$ cat src/rtl/i2c_pkg.sv
// ============================================================================
// Module : i2c_pkg
// Brief  : Shared FSM state encoding and bit-level constants for the I2C target.
// Rev    : 1.0 - initial release
// ============================================================================
`timescale 1ns/1ps
`default_nettype none

package i2c_pkg;

    typedef enum logic [3:0] {
        ST_IDLE      = 4'd0,
        ST_ADDR      = 4'd1,
        ST_ADDR_ACK  = 4'd2,
        ST_PTR       = 4'd3,
        ST_PTR_ACK   = 4'd4,
        ST_WDATA     = 4'd5,
        ST_WDATA_ACK = 4'd6,
        ST_RDATA     = 4'd7,
        ST_RACK_WAIT = 4'd8,
        ST_IGNORE    = 4'd9
    } i2c_state_t;

    localparam logic       I2C_ACK  = 1'b0;
    localparam logic       I2C_NACK = 1'b1;
    localparam logic [3:0] I2C_BITS = 4'd8;

endpackage

`default_nettype wire

$ cat src/rtl/i2c_target_regs_line_sync.sv
// ============================================================================
// Module : i2c_line_sync
// Brief  : 2-FF synchronizers for SCL/SDA, optional spike filter
//          (I2C_GLITCH_FILTER_EN), SCL edge and START/STOP detection.
// Rev    : 1.0 - initial release
// ============================================================================
`timescale 1ns/1ps
`default_nettype none

module i2c_line_sync (
    input  logic clk,
    input  logic rst_n,
    input  logic scl_in,
    input  logic sda_in,
    output logic sda,
    output logic scl_rise,
    output logic scl_fall,
    output logic start_det,
    output logic stop_det
);

    logic [1:0] w_pad;
    logic [1:0] w_line;
    logic [1:0] r_line_d;

    assign w_pad = {scl_in, sda_in};

    // Index 1 is SCL, index 0 is SDA; both lines see identical latency so
    // START/STOP are judged on coherent samples.
    for (genvar i = 0; i < 2; i++) begin : g_line
        logic [1:0] r_sync;

        always_ff @(posedge clk or negedge rst_n) begin
            if (!rst_n) r_sync <= 2'b11;
            else        r_sync <= {r_sync[0], w_pad[i]};
        end

`ifdef I2C_GLITCH_FILTER_EN
        logic [1:0] r_hist;
        logic       w_agree;

        always_ff @(posedge clk or negedge rst_n) begin
            if (!rst_n) r_hist <= 2'b11;
            else        r_hist <= {r_hist[0], r_sync[1]};
        end

        // Follow the input only once three consecutive samples agree.
        assign w_agree   = (r_sync[1] == r_hist[0]) && (r_hist[0] == r_hist[1]);
        assign w_line[i] = w_agree ? r_sync[1] : r_line_d[i];
`else
        assign w_line[i] = r_sync[1];
`endif
    end

    always_ff @(posedge clk or negedge rst_n) begin
        if (!rst_n) r_line_d <= 2'b11;
        else        r_line_d <= w_line;
    end

    assign sda       = w_line[0];
    assign scl_rise  =  w_line[1] & ~r_line_d[1];
    assign scl_fall  = ~w_line[1] &  r_line_d[1];
    assign start_det =  w_line[1] &  r_line_d[1] &  r_line_d[0] & ~w_line[0];
    assign stop_det  =  w_line[1] &  r_line_d[1] & ~r_line_d[0] &  w_line[0];

endmodule

`default_nettype wire

$ cat src/rtl/i2c_target_regs.sv
// ============================================================================
// Module : i2c_target_regs
// Brief  : I2C target giving an external master byte access to a register
//          port. Optional spike filter via I2C_GLITCH_FILTER_EN.
// Rev    : 1.0 - initial release
// ============================================================================
`timescale 1ns/1ps
`default_nettype none

module i2c_target_regs
    import i2c_pkg::*;
#(
    parameter logic [6:0] DEV_ADDR = 7'h42,
    parameter int         AW       = 4
) (
    input  logic          CLOCK_50,
    input  logic          reset_n,
    input  logic          scl_in,
    input  logic          sda_in,
    output logic          sda_oe,
    output logic          wr_en,
    output logic [AW-1:0] wr_addr,
    output logic [7:0]    wr_data,
    output logic [AW-1:0] rd_addr,
    input  logic [7:0]    rd_data,
    output logic          rd_strobe,
    output logic          busy
);

    localparam logic [AW-1:0] c_ptr_one = AW'(1);

    logic w_sda, w_rise, w_fall, w_start, w_stop;

    i2c_line_sync u_line_sync (
        .clk       (CLOCK_50),
        .rst_n     (reset_n),
        .scl_in    (scl_in),
        .sda_in    (sda_in),
        .sda       (w_sda),
        .scl_rise  (w_rise),
        .scl_fall  (w_fall),
        .start_det (w_start),
        .stop_det  (w_stop)
    );

    i2c_state_t    r_state, w_state_nxt;
    logic [3:0]    r_cnt, w_cnt_nxt;
    logic [6:0]    r_shift, w_shift_nxt;
    logic [AW-1:0] r_ptr, w_ptr_nxt;
    logic          r_rw, w_rw_nxt;
    logic          r_sda_oe, w_oe_nxt;
    logic          r_wr_en, w_wr_en_nxt;
    logic [AW-1:0] r_wr_addr, w_wr_addr_nxt;
    logic [7:0]    r_wr_data, w_wr_data_nxt;
    logic          r_rd_strobe, w_rd_strobe_nxt;
    logic          r_busy, w_busy_nxt;
    logic          w_load;
    logic [7:0]    w_byte;

    assign w_byte = {r_shift, w_sda};

    always_ff @(posedge CLOCK_50 or negedge reset_n) begin
        if (!reset_n) begin
            r_state     <= ST_IDLE;
            r_cnt       <= 4'd0;
            r_shift     <= 7'd0;
            r_ptr       <= '0;
            r_rw        <= 1'b0;
            r_sda_oe    <= 1'b0;
            r_wr_en     <= 1'b0;
            r_wr_addr   <= '0;
            r_wr_data   <= 8'd0;
            r_rd_strobe <= 1'b0;
            r_busy      <= 1'b0;
        end else begin
            r_state     <= w_state_nxt;
            r_cnt       <= w_cnt_nxt;
            r_shift     <= w_shift_nxt;
            r_ptr       <= w_ptr_nxt;
            r_rw        <= w_rw_nxt;
            r_sda_oe    <= w_oe_nxt;
            r_wr_en     <= w_wr_en_nxt;
            r_wr_addr   <= w_wr_addr_nxt;
            r_wr_data   <= w_wr_data_nxt;
            r_rd_strobe <= w_rd_strobe_nxt;
            r_busy      <= w_busy_nxt;
        end
    end

    always_comb begin
        w_state_nxt     = r_state;
        w_cnt_nxt       = r_cnt;
        w_shift_nxt     = r_shift;
        w_ptr_nxt       = r_ptr;
        w_rw_nxt        = r_rw;
        w_oe_nxt        = r_sda_oe;
        w_wr_en_nxt     = 1'b0;
        w_wr_addr_nxt   = r_wr_addr;
        w_wr_data_nxt   = r_wr_data;
        w_rd_strobe_nxt = 1'b0;
        w_busy_nxt      = r_busy;
        w_load          = 1'b0;

        if (w_start) begin
            w_state_nxt = ST_ADDR;
            w_cnt_nxt   = 4'd0;
            w_oe_nxt    = 1'b0;
        end else if (w_stop) begin
            w_state_nxt = ST_IDLE;
            w_oe_nxt    = 1'b0;
            w_busy_nxt  = 1'b0;
        end else begin
            case (r_state)
                ST_ADDR: if (w_rise) begin
                    w_shift_nxt = w_byte[6:0];
                    w_cnt_nxt   = r_cnt + 4'd1;
                    if (r_cnt == I2C_BITS - 4'd1) begin
                        w_cnt_nxt = 4'd0;
                        if (w_byte[7:1] == DEV_ADDR) begin
                            w_state_nxt = ST_ADDR_ACK;
                            w_rw_nxt    = w_byte[0];
                            w_busy_nxt  = 1'b1;
                        end else begin
                            w_state_nxt = ST_IGNORE;
                            w_busy_nxt  = 1'b0;
                        end
                    end
                end
                // First fall starts the ACK bit, second fall ends it.
                ST_ADDR_ACK: if (w_fall) begin
                    if (!r_sda_oe) begin
                        w_oe_nxt = ~I2C_ACK;
                    end else if (r_rw) begin
                        w_load = 1'b1;
                    end else begin
                        w_oe_nxt    = 1'b0;
                        w_state_nxt = ST_PTR;
                        w_cnt_nxt   = 4'd0;
                    end
                end
                ST_PTR: if (w_rise) begin
                    w_shift_nxt = w_byte[6:0];
                    w_cnt_nxt   = r_cnt + 4'd1;
                    if (r_cnt == I2C_BITS - 4'd1) begin
                        w_ptr_nxt   = w_byte[AW-1:0];
                        w_state_nxt = ST_PTR_ACK;
                        w_cnt_nxt   = 4'd0;
                    end
                end
                ST_PTR_ACK, ST_WDATA_ACK: if (w_fall) begin
                    if (!r_sda_oe) begin
                        w_oe_nxt = ~I2C_ACK;
                    end else begin
                        w_oe_nxt    = 1'b0;
                        w_state_nxt = ST_WDATA;
                        w_cnt_nxt   = 4'd0;
                    end
                end
                ST_WDATA: if (w_rise) begin
                    w_shift_nxt = w_byte[6:0];
                    w_cnt_nxt   = r_cnt + 4'd1;
                    if (r_cnt == I2C_BITS - 4'd1) begin
                        w_wr_en_nxt   = 1'b1;
                        w_wr_addr_nxt = r_ptr;
                        w_wr_data_nxt = w_byte;
                        w_ptr_nxt     = r_ptr + c_ptr_one;
                        w_state_nxt   = ST_WDATA_ACK;
                        w_cnt_nxt     = 4'd0;
                    end
                end
                ST_RDATA: if (w_fall) begin
                    if (r_cnt == I2C_BITS - 4'd1) begin
                        w_oe_nxt    = 1'b0;
                        w_state_nxt = ST_RACK_WAIT;
                    end else begin
                        w_oe_nxt    = ~r_shift[6];
                        w_shift_nxt = {r_shift[5:0], 1'b0};
                        w_cnt_nxt   = r_cnt + 4'd1;
                    end
                end
                // Count parked at I2C_BITS marks a received master ACK.
                ST_RACK_WAIT: begin
                    if (w_rise) begin
                        if (w_sda == I2C_NACK) begin
                            w_state_nxt = ST_IGNORE;
                            w_busy_nxt  = 1'b0;
                        end else begin
                            w_cnt_nxt = I2C_BITS;
                        end
                    end else if (w_fall && r_cnt == I2C_BITS) begin
                        w_load = 1'b1;
                    end
                end
                default: ;
            endcase
        end

        // Byte load: MSB goes straight onto the line on this same SCL fall.
        if (w_load) begin
            w_state_nxt     = ST_RDATA;
            w_rd_strobe_nxt = 1'b1;
            w_shift_nxt     = rd_data[6:0];
            w_oe_nxt        = ~rd_data[7];
            w_ptr_nxt       = r_ptr + c_ptr_one;
            w_cnt_nxt       = 4'd0;
        end
    end

    assign sda_oe    = r_sda_oe;
    assign wr_en     = r_wr_en;
    assign wr_addr   = r_wr_addr;
    assign wr_data   = r_wr_data;
    assign rd_addr   = r_ptr;
    assign rd_strobe = r_rd_strobe;
    assign busy      = r_busy;

endmodule

`default_nettype wire

$ cat config.mk
export PLATFORM = asap7
export DESIGN_NAME = i2c_target_regs
export DESIGN_NICKNAME = d
export VERILOG_FILES = /design/src/rtl/i2c_pkg.sv /design/src/rtl/i2c_target_regs_line_sync.sv /design/src/rtl/i2c_target_regs.sv
export SDC_FILE = /design/constraint.sdc
export NUM_CORES = 1
export LEC_CHECK = 0
export ABC_AREA = 1
export BUFFER_PORTS_ARGS = -buffer_cell BUFx2_ASAP7_75t_R
export CORE_UTILIZATION = 50
export CORNER = WC
export DETAILED_ROUTE_END_ITERATION = 8
export PLACE_DENSITY = 0.78
export SYNTH_ARGS = -nofsm -noshare
export SYNTH_HDL_FRONTEND = slang
export SYNTH_SLANG_ARGS = --single-unit
$ cat constraint.sdc
# times in ps, capacitances in fF
create_clock -name CLOCK_50 -period 1035 [get_ports CLOCK_50]
set_input_delay 103.5 -clock CLOCK_50 [delete_from_list [all_inputs] [get_ports CLOCK_50]]
set_output_delay 103.5 -clock CLOCK_50 [all_outputs]
set_load 5 [all_outputs]
==> results of run 1 <==
==> worst max-delay path, cell delays in order (launching register included) <==
cell and delay (ps):
DFFASRHQNx1 158, AND2x4 56, NAND2x2 24, NOR2x1 24, OAI21x1 119, NAND2x2 55
AOI21x1 41, INVx1 29, NAND2x2 30, OAI21x1 26, NAND2x2 23
==> worst max path at each step <==
stage | cells after the start | to | slack (ps) | from
floorplan | 10 | r_state[0] | 545 | r_state[2]
global placement | 10 | r_state[1] | 450 | r_state[0]
detailed placement | 10 | r_state[3] | 433 | r_state[0]
CTS | 10 | r_state[3] | 431 | r_state[0]
global route | 10 | r_state[3] | 407 | r_state[0]
finish | 10 | r_state[3] | 428 | r_state[0]
==> power breakdown <==
part | total [W] | internal, W | switching (W)
Clock | 0.0000183 | 0.00000675 | 0.0000116
Sequential | 0.0000504 | 0.0000410 | 0.00000929
Combinational | 0.000113 | 0.0000440 | 0.0000687
==> state kept, by name, summed over array words and instances, names as in the netlist <==
| register | count |
|---|---|
| wr_en | 1 |
| rd_strobe | 1 |
| u_line_sync.r_line_d | 2 |
| busy | 1 |
| r_shift | 7 |
| sda_oe | 1 |
| r_state | 4 |
| u_line_sync.g_line.r_sync | 4 |
| r_rw | 1 |
| wr_data | 8 |
| wr_addr | 4 |
| rd_addr | 4 |
| r_cnt | 4 |
==> kinds of logic (layout without fill, tap and decap cells) <==
| family | after synthesis | after routing |
|---|---|---|
| AND/OR/NAND/NOR | 142 | 142 |
| AO/OA/AOI/OAI | 80 | 80 |
| buffers and inverters | 70 | 105 |
| flip-flops | 42 | 42 |
| XOR/XNOR | 2 | 2 |
| other | 1 | 42 |
==> synthesized netlist by cell type, types with 3 or more instances <==
library cell	n	area [µm²]
INVx1	59	2.581
NOR2x1	49	4.287
DFFASRHQNx1	42	15.92
NAND2x1	38	3.324
AO21x1	26	2.274
OAI21x1	17	1.983
AOI21x1	15	1.750
OA21x2	14	1.429
NAND3x1	12	1.925
AND3x1	9	0.7873
NAND2x2	9	1.312
AND2x2	8	0.6998
NOR2x2	7	1.021
AOI22x1	6	0.8748
AND2x4	3	0.4374
BUFx6f	3	0.4374
INVx3	3	0.2187
==> layer usage <==
layer  share of wire (%)  track usage, %
M7                     0               0
M6                     0               0
M5                   3.5           1.965
M4                   8.0           2.056
M3                    50           15.77
M2                    38           17.25
==> metrics by stage <==
| stage | worst slack (ps) | util [%] | total power (W) | cells | instance area, µm² |
|---|---|---|---|---|---|
| finish | 428.2 | 57.99 | 0.0001819 | 481 | 49.44 |
| global route | 407.0 | 57.99 | 0.0001900 | 481 | 49.44 |
| CTS | 430.8 | 57.99 | 0.0001823 | 481 | 49.44 |
| floorplan | 544.6 | - | 0.0001545 | 378 | 45.24 |
| detailed placement | 433.4 | 57.27 | 0.0001641 | 474 | 48.83 |
| global placement | 449.7 | 57.27 | 0.0001630 | 474 | 48.83 |
==> layout make-up <==
class	instances	area share [%]
clock buffers	6	1.091
clock inverters	1	0.1474
inverters	64	5.898
multi-input cells	224	47.92
flip-flops and latches	42	32.20
well taps	68	4.011
tie cells	42	3.716
repair buffers	34	5.013
==> impl_metrics.tcl, run 1 <==
set metrics [dict create \
    groute.usage.overall_pct 7.593 \
    ys_seq_area_share_pct 36.64 \
    p_leak_nw 498.6 \
    cp.arrival_ps 668 \
    gp_congestion 0.5977 \
    postSynthAreaPerCell_um2 0.1289 \
    crit_required_ps 1096 \
    relSlewSlack_pct 20.23 \
    postCtsSetupRepairBufs 0 \
    avgViaCountPerCell 5.990 \
    drv_slew 0 \
    place_hpwl_um 587.3 \
    die-width_um 11.32 \
    cellPowerDensity_nw_per_um2 3679 \
    dr_wl_m3_um 367 \
    synth_cells 337 \
    wl_m4_um 59 \
    tightest_slew_ps 255.3 \
    initial_utilization_pct 50.96 \
    timing.rr.end "r_state[3]" \
    reg2reg_from "r_state[0]" \
    syn_area_um2 43.45 \
    worst_setup_path_start_kind "flip-flop" \
    async_flop_share_pct 100.0 \
    layout_common_cells "INVx1 (59), NOR2x1 (49), DFFASRHQNx1 (42), TIEHIx1 (42), BUFx2 (39)" \
    fp.dieH_um 11.32 \
    final_common_cell "INVx1" \
    clk_pin_slew_ps 59 \
    synthSimpleGateAreaFrac_pct 34.03 \
    setup_viol 0 \
    ff2ff_path_depth 10 \
    finalHoldViolations 0 \
    synth_compound_area_share_pct 19.77 \
    netlist-cell-type-count 28 \
    dr.pass1.iters 4 \
    ir_drop_uv 1243 \
    rsz0062_at_grt "no" \
    htreeDepth 2 \
    synthFlopType "DFFASRHQNx1" \
    regArea_um2 15.92 \
    cts_hold_buf 0 \
    finalClockSkew_ps 10.25 \
    synth_fa_ha_area_share_pct 0 \
    tritoncts "built" \
    clock-sinks 42 \
    via_count 2881 \
    hold_path.startpoint "sda_in" \
    hold_end "u_line_sync.g_line[0].r_sync[0]" \
    whs_ps 9.643 \
    hold_class "input port to flip-flop" \
    dieArea_um2 128.2 \
    critPathKind "flip-flop to flip-flop" \
    drtAntennaViolNets 0 \
    crit_fanout 16 \
    synth_comb_area_leader "simple AND/OR/NAND/NOR gates" \
    ys_warn_count 1 \
    drive_gt1_share_pct 22.03 \
    numCtsBuffers 5 \
    wl_um 733 \
    multi_input_area_um2 23.69 \
    fin_nets 425 \
    coreArea_um2 85.26 \
    ios 32 \
    max_freq_ghz 1.648 \
    syn_to_final_growth_pct 13.79 \
    synth_xor_area_share_pct 0.7383 \
    root_buffer "BUFx2" \
    end_kind "flip-flop" \
    clk_latency_ps 82 \
    hold_path_depth 1 \
    drt_iter0_drc 41 \
    grt_pass1_vias 2805 \
    fin_crit_sh_pct 58.62 \
    totalNegativeSetupSlack_ps 0 \
    r2r_slack_ps 428 \
    grt_first_pass_wirelength_um 1255 \
    post-route-drc-count 0 \
    nFillCells 472 \
    rows 34 \
    cap_viol_max_count 0 \
    yosys_register_bits 42 \
    grt_overflow 0 \
    io_buffer_count 31 \
    cts_resized 0 \
    period_needed_ps 606.8 \
    wire_per_inst_um 1.524 \
    m2_length_um 279 \
    clk_path_buf_depth 2 \
    outcome "finished clean" \
    grt_max_degree 26 \
    diodes 0 \
]
Note: power is estimated with default switching activity, not from simulation.
==> inputs of run 2 (changes only) <==
--- a/config.mk
+++ b/config.mk
@@ -10,7 +10,7 @@
 export CORE_UTILIZATION = 50
 export CORNER = WC
 export DETAILED_ROUTE_END_ITERATION = 8
-export PLACE_DENSITY = 0.78
+export PLACE_DENSITY = 0.81
 export SYNTH_ARGS = -nofsm -noshare
 export SYNTH_HDL_FRONTEND = slang
 export SYNTH_SLANG_ARGS = --single-unit
==> constraint.sdc (replaced) <==
# times in ps, capacitances in fF
create_clock -name CLOCK_50 -period 510 [get_ports CLOCK_50]
set_input_delay 51 -clock CLOCK_50 [delete_from_list [all_inputs] [get_ports CLOCK_50]]
set_output_delay 51 -clock CLOCK_50 [all_outputs]
set_load 5 [all_outputs]
==> impl_metrics.tcl, run 2 (synthesized netlist as in run 1, its figures left out) <==
set metrics [dict create \
    cellPowerDensity_nw_per_um2 7432 \
    power.share.clock_pct 9.3 \
    instances_no_fill 525 \
    grt_first_pass_wirelength_um 1303 \
    finalClockSkew_ps 10.16 \
    avgViaCountPerCell 6.086 \
    worst_setup_path_start_kind "flip-flop" \
    htreeDepth 2 \
    wire_per_inst_um 1.530 \
    slowest_delay_ps 126 \
    p_leak_nw 573.4 \
    tritoncts "built" \
    finalHoldViolations 0 \
    clk_pin_slew_ps 62 \
    cap_viol_max_count 0 \
    dieArea_um2 128.2 \
    drive_gt1_share_pct 30.42 \
    dp.cells 494 \
    crit_required_ps 575 \
    final_common_cell "BUFx2" \
    layout_common_cells "BUFx2 (75), INVx1 (58), NOR2x1 (47), DFFASRHQNx1 (42), TIEHIx1 (42)" \
    top_layer "M5" \
    io_buffer_count 31 \
    grt_pass1_vias 2929 \
    groute.usage.overall_pct 7.861 \
    drv_slew 0 \
    post-route-drc-count 0 \
    dr.pass1.iters 3 \
    place_area_um2 50.42 \
    ir_drop_uv 2048 \
    gp_congestion 0.5907 \
    grt_max_degree 28 \
    fin_nets 468 \
    initial_utilization_pct 50.96 \
    drt_iter0_drc 62 \
    r2r_slack_ps 19 \
    clk_path_buf_depth 2 \
    p_total_w 0.0003949 \
    crit_fanout 4 \
    via_count 3195 \
    numCtsBuffers 5 \
    switchingPower_w 0.0001945 \
    outcome "finished clean" \
    cp-startpoint "r_state[1]" \
    power_frac_comb_pct 66.0 \
    syn_to_final_growth_pct 22.28 \
    fin_crit_sh_pct 96.32 \
    diodes 0 \
    wl_m4_um 69 \
    rsz0062_at_grt "no" \
    reg2reg_from "r_state[1]" \
    whs_ps 7.513 \
    p_seq_share_pct 24.7 \
    largest_reg_flops 8 \
    hold_class "input port to flip-flop" \
    tightest_slew_ps 205.5 \
    ios 32 \
    coreArea_um2 85.26 \
    wl_um 803 \
    crit_chain "INVx3 > BUFx2 > NOR2x2 > AND2x4 > BUFx2 > OAI21x1 > NOR2x1 > AOI21x1 > INVx2 > NAND2x2 > OAI21x1 > NAND2x2" \
    max_freq_ghz 2.036 \
    setup_viol 0 \
    die-width_um 11.32 \
    end_kind "flip-flop" \
    root_buffer "BUFx2" \
    internal_power_w 0.0001998 \
    totalNegativeSetupSlack_ps 0 \
    clk_latency_ps 84 \
    m2_length_um 280 \
    grt_overflow 0 \
    cp.arrival_ps 556 \
    critPathKind "flip-flop to flip-flop" \
    slowest_stage "DFFASRHQNx1" \
    hold_path.startpoint "scl_in" \
    relSlewSlack_pct 35.80 \
    place_hpwl_um 635.5 \
    period_needed_ps 491.2 \
    swShare_pct 49.26 \
    dr_wl_m3_um 425 \
    rows 34 \
    fp.dieH_um 11.32 \
    drtAntennaViolNets 0 \
    fin_area_um2 53.13 \
    clock-sinks 42 \
]
## run 2: cell count changes in the layout (fill, tap and decap cells not counted)
cell / previous run / this run
NOR2x1: 49 / 47
BUFx8: 1 / 0
NOR2x2: 7 / 10
NAND2x2: 9 / 10
BUFx3: 0 / 3
NAND2x1: 38 / 37
BUFx6f: 0 / 3
BUFx5: 0 / 1
BUFx2: 39 / 75
INVx4: 0 / 1
INVx2: 2 / 3
INVx1: 59 / 58
## run 2: worst max-delay path, delay by kind of cell, from the launching register on
kind | cells | cell delay, ps
compound gates | 3 | 84
buf+inv | 4 | 126
simple gates | 5 | 133
flops | 1 | 126
## run 2: cell type report
cell class,instances,area (µm²)
clock buffers,6,0.4374
clock inverters,2,0.1604
fillers,440,32.13
inverters,64,2.931
multi-input cells,225,24.01
flip-flops and latches,42,15.92
well taps,68,1.983
tie cells,42,1.837
repair buffers,76,5.847
## run 2: power groups by stage
stage / combinational, W / clock [W] / sequential (W)
global route: 0.000272 / 0.0000391 / 0.0000987
finish: 0.000261 / 0.0000366 / 0.0000976
CTS: 0.000247 / 0.0000374 / 0.0000979
floorplan: 0.000214 / 0 / 0.0000994
detailed placement: 0.000242 / 0 / 0.000101
global placement: 0.000238 / 0 / 0.000101
## run 2: path summary, 6_finish.rpt
kind	to	cells after the start
max in group asynchronous	r_cnt[3]	3
hold reg to reg	u_line_sync.g_line[0].r_sync[1]	1
setup / recovery	r_state[2]	12
hold / removal	u_line_sync.g_line[1].r_sync[0]	3
setup reg to reg	r_state[2]	12
min in group asynchronous	wr_data[4]	2
## run 2: timing repair
action / 4_1_cts / 5_1_grt
setup endpoints to repair: 8 / 15
setup buffers: 2 / 14
cloned: 0 / 1
hold endpoints to repair: 23 / 0
pin swaps: 0 / 3
hold buffers: 6 / 0
resized for setup: 0 / 5
## run 2: layer usage
metal / track usage, % / vias up
M6: 0 / 0
M5: 1.732 / 0
M4: 1.670 / 29
M1: - / 1253
M2: 17.47 / 1731
M3: 17.20 / 182
M7: 0 / -
## run 2: metrics by stage
stage,setup slack [ps],utilization [%]
after floorplan,19.61,-
after global placement,6.737,59.13
after detailed placement,0.9211,59.13
after CTS,0.2555,60.55
after global routing,5.419,62.31
final,18.76,62.31
==> inputs of run 3 (changes only) <==
--- a/config.mk
+++ b/config.mk
@@ -7,10 +7,10 @@
 export LEC_CHECK = 0
 export ABC_AREA = 1
 export BUFFER_PORTS_ARGS = -buffer_cell BUFx2_ASAP7_75t_R
-export CORE_UTILIZATION = 50
+export CORE_UTILIZATION = 25
 export CORNER = WC
 export DETAILED_ROUTE_END_ITERATION = 8
-export PLACE_DENSITY = 0.81
+export PLACE_DENSITY = 0.51
 export SYNTH_ARGS = -nofsm -noshare
 export SYNTH_HDL_FRONTEND = slang
 export SYNTH_SLANG_ARGS = --single-unit
==> impl_metrics.tcl, run 3 (synthesized netlist as in run 1, its figures left out) <==
set metrics [dict create \
    cellPowerDensity_nw_per_um2 7500 \
    swShare_pct 47.85 \
    dr.pass1.iters 3 \
    cap_viol_max_count 0 \
    wire_per_inst_um 1.617 \
    internal_power_w 0.0002106 \
    endpoint "r_shift[6]" \
    post-route-drc-count 0 \
    via_count 3126 \
    cp-startpoint "r_state[0]" \
    p_total_w 0.0004049 \
    drive_gt1_share_pct 29.45 \
    initial_utilization_pct 25.55 \
    reg2reg_from "r_state[0]" \
    tightest_slew_ps 175.3 \
    period_needed_ps 495.6 \
    finalClockSkew_ps 6.734 \
    p_leak_nw 578.2 \
    timing.rr.end "r_shift[6]" \
    groute.usage.overall_pct 4.861 \
    crit_top_cell "NAND2x1" \
    ir_drop_uv 1554 \
    slowest_delay_ps 124 \
    final_core_util_pct 31.75 \
    end_kind "flip-flop" \
    crit_chain "BUFx3 > BUFx2 > NOR2x1 > AOI22x1 > NAND2x1 > INVx1 > OAI21x1 > NOR2x2 > NAND2x1 > OA21x2" \
    power.share.clock_pct 12.2 \
    grt_overflow 0 \
    grt_first_pass_wirelength_um 1413 \
    rows 48 \
    die-width_um 15.18 \
    place_hpwl_um 719.7 \
    drv_slew 0 \
    layout_common_cells "BUFx2 (68), INVx1 (59), NOR2x1 (48), DFFASRHQNx1 (42), TIEHIx1 (42)" \
    syn_to_final_growth_pct 24.26 \
    r2r_slack_ps 14 \
    wl_um 891 \
    finalHoldViolations 0 \
    cp.arrival_ps 554 \
    max_freq_ghz 2.018 \
    largest_reg_flops 8 \
    htreeDepth 2 \
    clock-sinks 42 \
    critPathKind "flip-flop to flip-flop" \
    clk_path_buf_depth 2 \
    drtAntennaViolNets 0 \
    switchingPower_w 0.0001938 \
    clk_pin_slew_ps 38 \
    hold_class "input port to flip-flop" \
    coreArea_um2 170.1 \
    avgViaCountPerCell 5.673 \
    p_seq_share_pct 24.4 \
    numCtsBuffers 5 \
    power_frac_comb_pct 63.4 \
    dieArea_um2 230.5 \
    crit_fanout 7 \
    tritoncts "built" \
    fin_crit_sh_pct 97.18 \
    gp_congestion 0.5643 \
    slowest_stage "DFFASRHQNx1" \
    grt_pass1_vias 2882 \
    worst_setup_path_start_kind "flip-flop" \
    diodes 0 \
    outcome "finished clean" \
    ios 32 \
    root_buffer "BUFx4" \
    drt_iter0_drc 46 \
    io_buffer_count 31 \
    ff2ff_path_depth 10 \
    crit_required_ps 568 \
    fp.dieH_um 15.18 \
    grt_max_degree 26 \
    fin_nets 466 \
    clk_latency_ps 86 \
    final_common_cell "BUFx2" \
    setup_viol 0 \
    relSlewSlack_pct 45.22 \
]
-- run 3: cell count changes in the layout (fill, tap and decap cells not counted) --
cell     previous run  this run
BUFx10              0         1
BUFx2              75        68
BUFx4               0         5
BUFx5               1         0
BUFx6f              3         4
INVx1              58        59
INVx2               3         2
INVx3               4         3
INVx4               1         0
INVx5               0         1
NAND2x1            37        38
NAND2x2            10         9
NOR2x1             47        48
NOR2x2             10         9
-- run 3: metrics by stage --
| stage | setup WS (ps) | hold WS (ps) | instances | TNS (ps) | cell area (µm²) |
|---|---|---|---|---|---|
| 2_1_floorplan | 19.61 | 8.158 | 378 | 0 | 45.24 |
| 6_report | 14.37 | 4.884 | 551 | 0 | 53.99 |
| 5_1_grt | -0.6176 | 0.7134 | 551 | -0.9515 | 53.99 |
| 3_5_place_dp | -3.617 | 57.95 | 524 | -6.183 | 51.47 |
| 3_3_place_gp | 6.394 | 58.09 | 524 | 0 | 51.47 |
| 4_1_cts | 3.220 | 1.080 | 538 | 0 | 52.81 |
-- run 3: worst min-delay path by stage --
stage,startpoint,to,slack [ps],cells after the start
2_1_floorplan,reset_n,u_line_sync.g_line[0].r_sync[0],8,0
3_5_place_dp,sda_in,u_line_sync.g_line[0].r_sync[0],58,1
3_3_place_gp,sda_in,u_line_sync.g_line[0].r_sync[0],58,1
5_1_grt,rd_data[7],sda_oe,0.7,4
6_report,rd_data[7],sda_oe,5,4
4_1_cts,rd_data[7],sda_oe,1,4
-- run 3: critical path: cells and delay by family, from the launching register on --
family	cells	cell delay [ps]
DFF	1	124
buffers and inverters	3	105
and+or+nand+nor	4	131
AOI/OAI and AO/OA	3	105
-- run 3: cell type report --
| class | count | area [µm²] |
|---|---|---|
| clock inverter | 1 | 0.1021 |
| multi-input combinational | 225 | 23.90 |
| timing repair buffer | 74 | 5.730 |
| tie | 42 | 1.837 |
| tap | 96 | 2.799 |
| fill | 846 | 116.1 |
| clock buffer | 7 | 0.7873 |
| sequential | 42 | 15.92 |
| inverter | 64 | 2.916 |
-- run 3: what timing repair did --
action / in CTS / in global routing
gates resized for setup: 1 / 4
hold buffers: 5 / 0
cloned: 0 / 1
setup buffers: 1 / 12
endpoints found under the setup margin: 4 / 15
hold endpoints to repair: 18 / 0
pin swaps: 0 / 6
-- run 3: power groups by stage --
stage,logic [W],clock network [W],registers (W)
2_1_floorplan,0.000214,0,0.0000994
3_3_place_gp,0.000244,0,0.000101
3_5_place_dp,0.000246,0,0.000101
4_1_cts,0.000248,0.0000510,0.0000994
5_1_grt,0.000270,0.0000536,0.000100
6_report,0.000257,0.0000493,0.0000990
-- run 3: per-layer routing --
layer	global-route usage, %	wire length [µm]	up-vias
M3	9.557	435	104
M2	10.99	370	1745
M1	-	-	1249
M4	1.139	50	28
M6	0	0	0
M5	1.993	34	0
M7	0	0	-
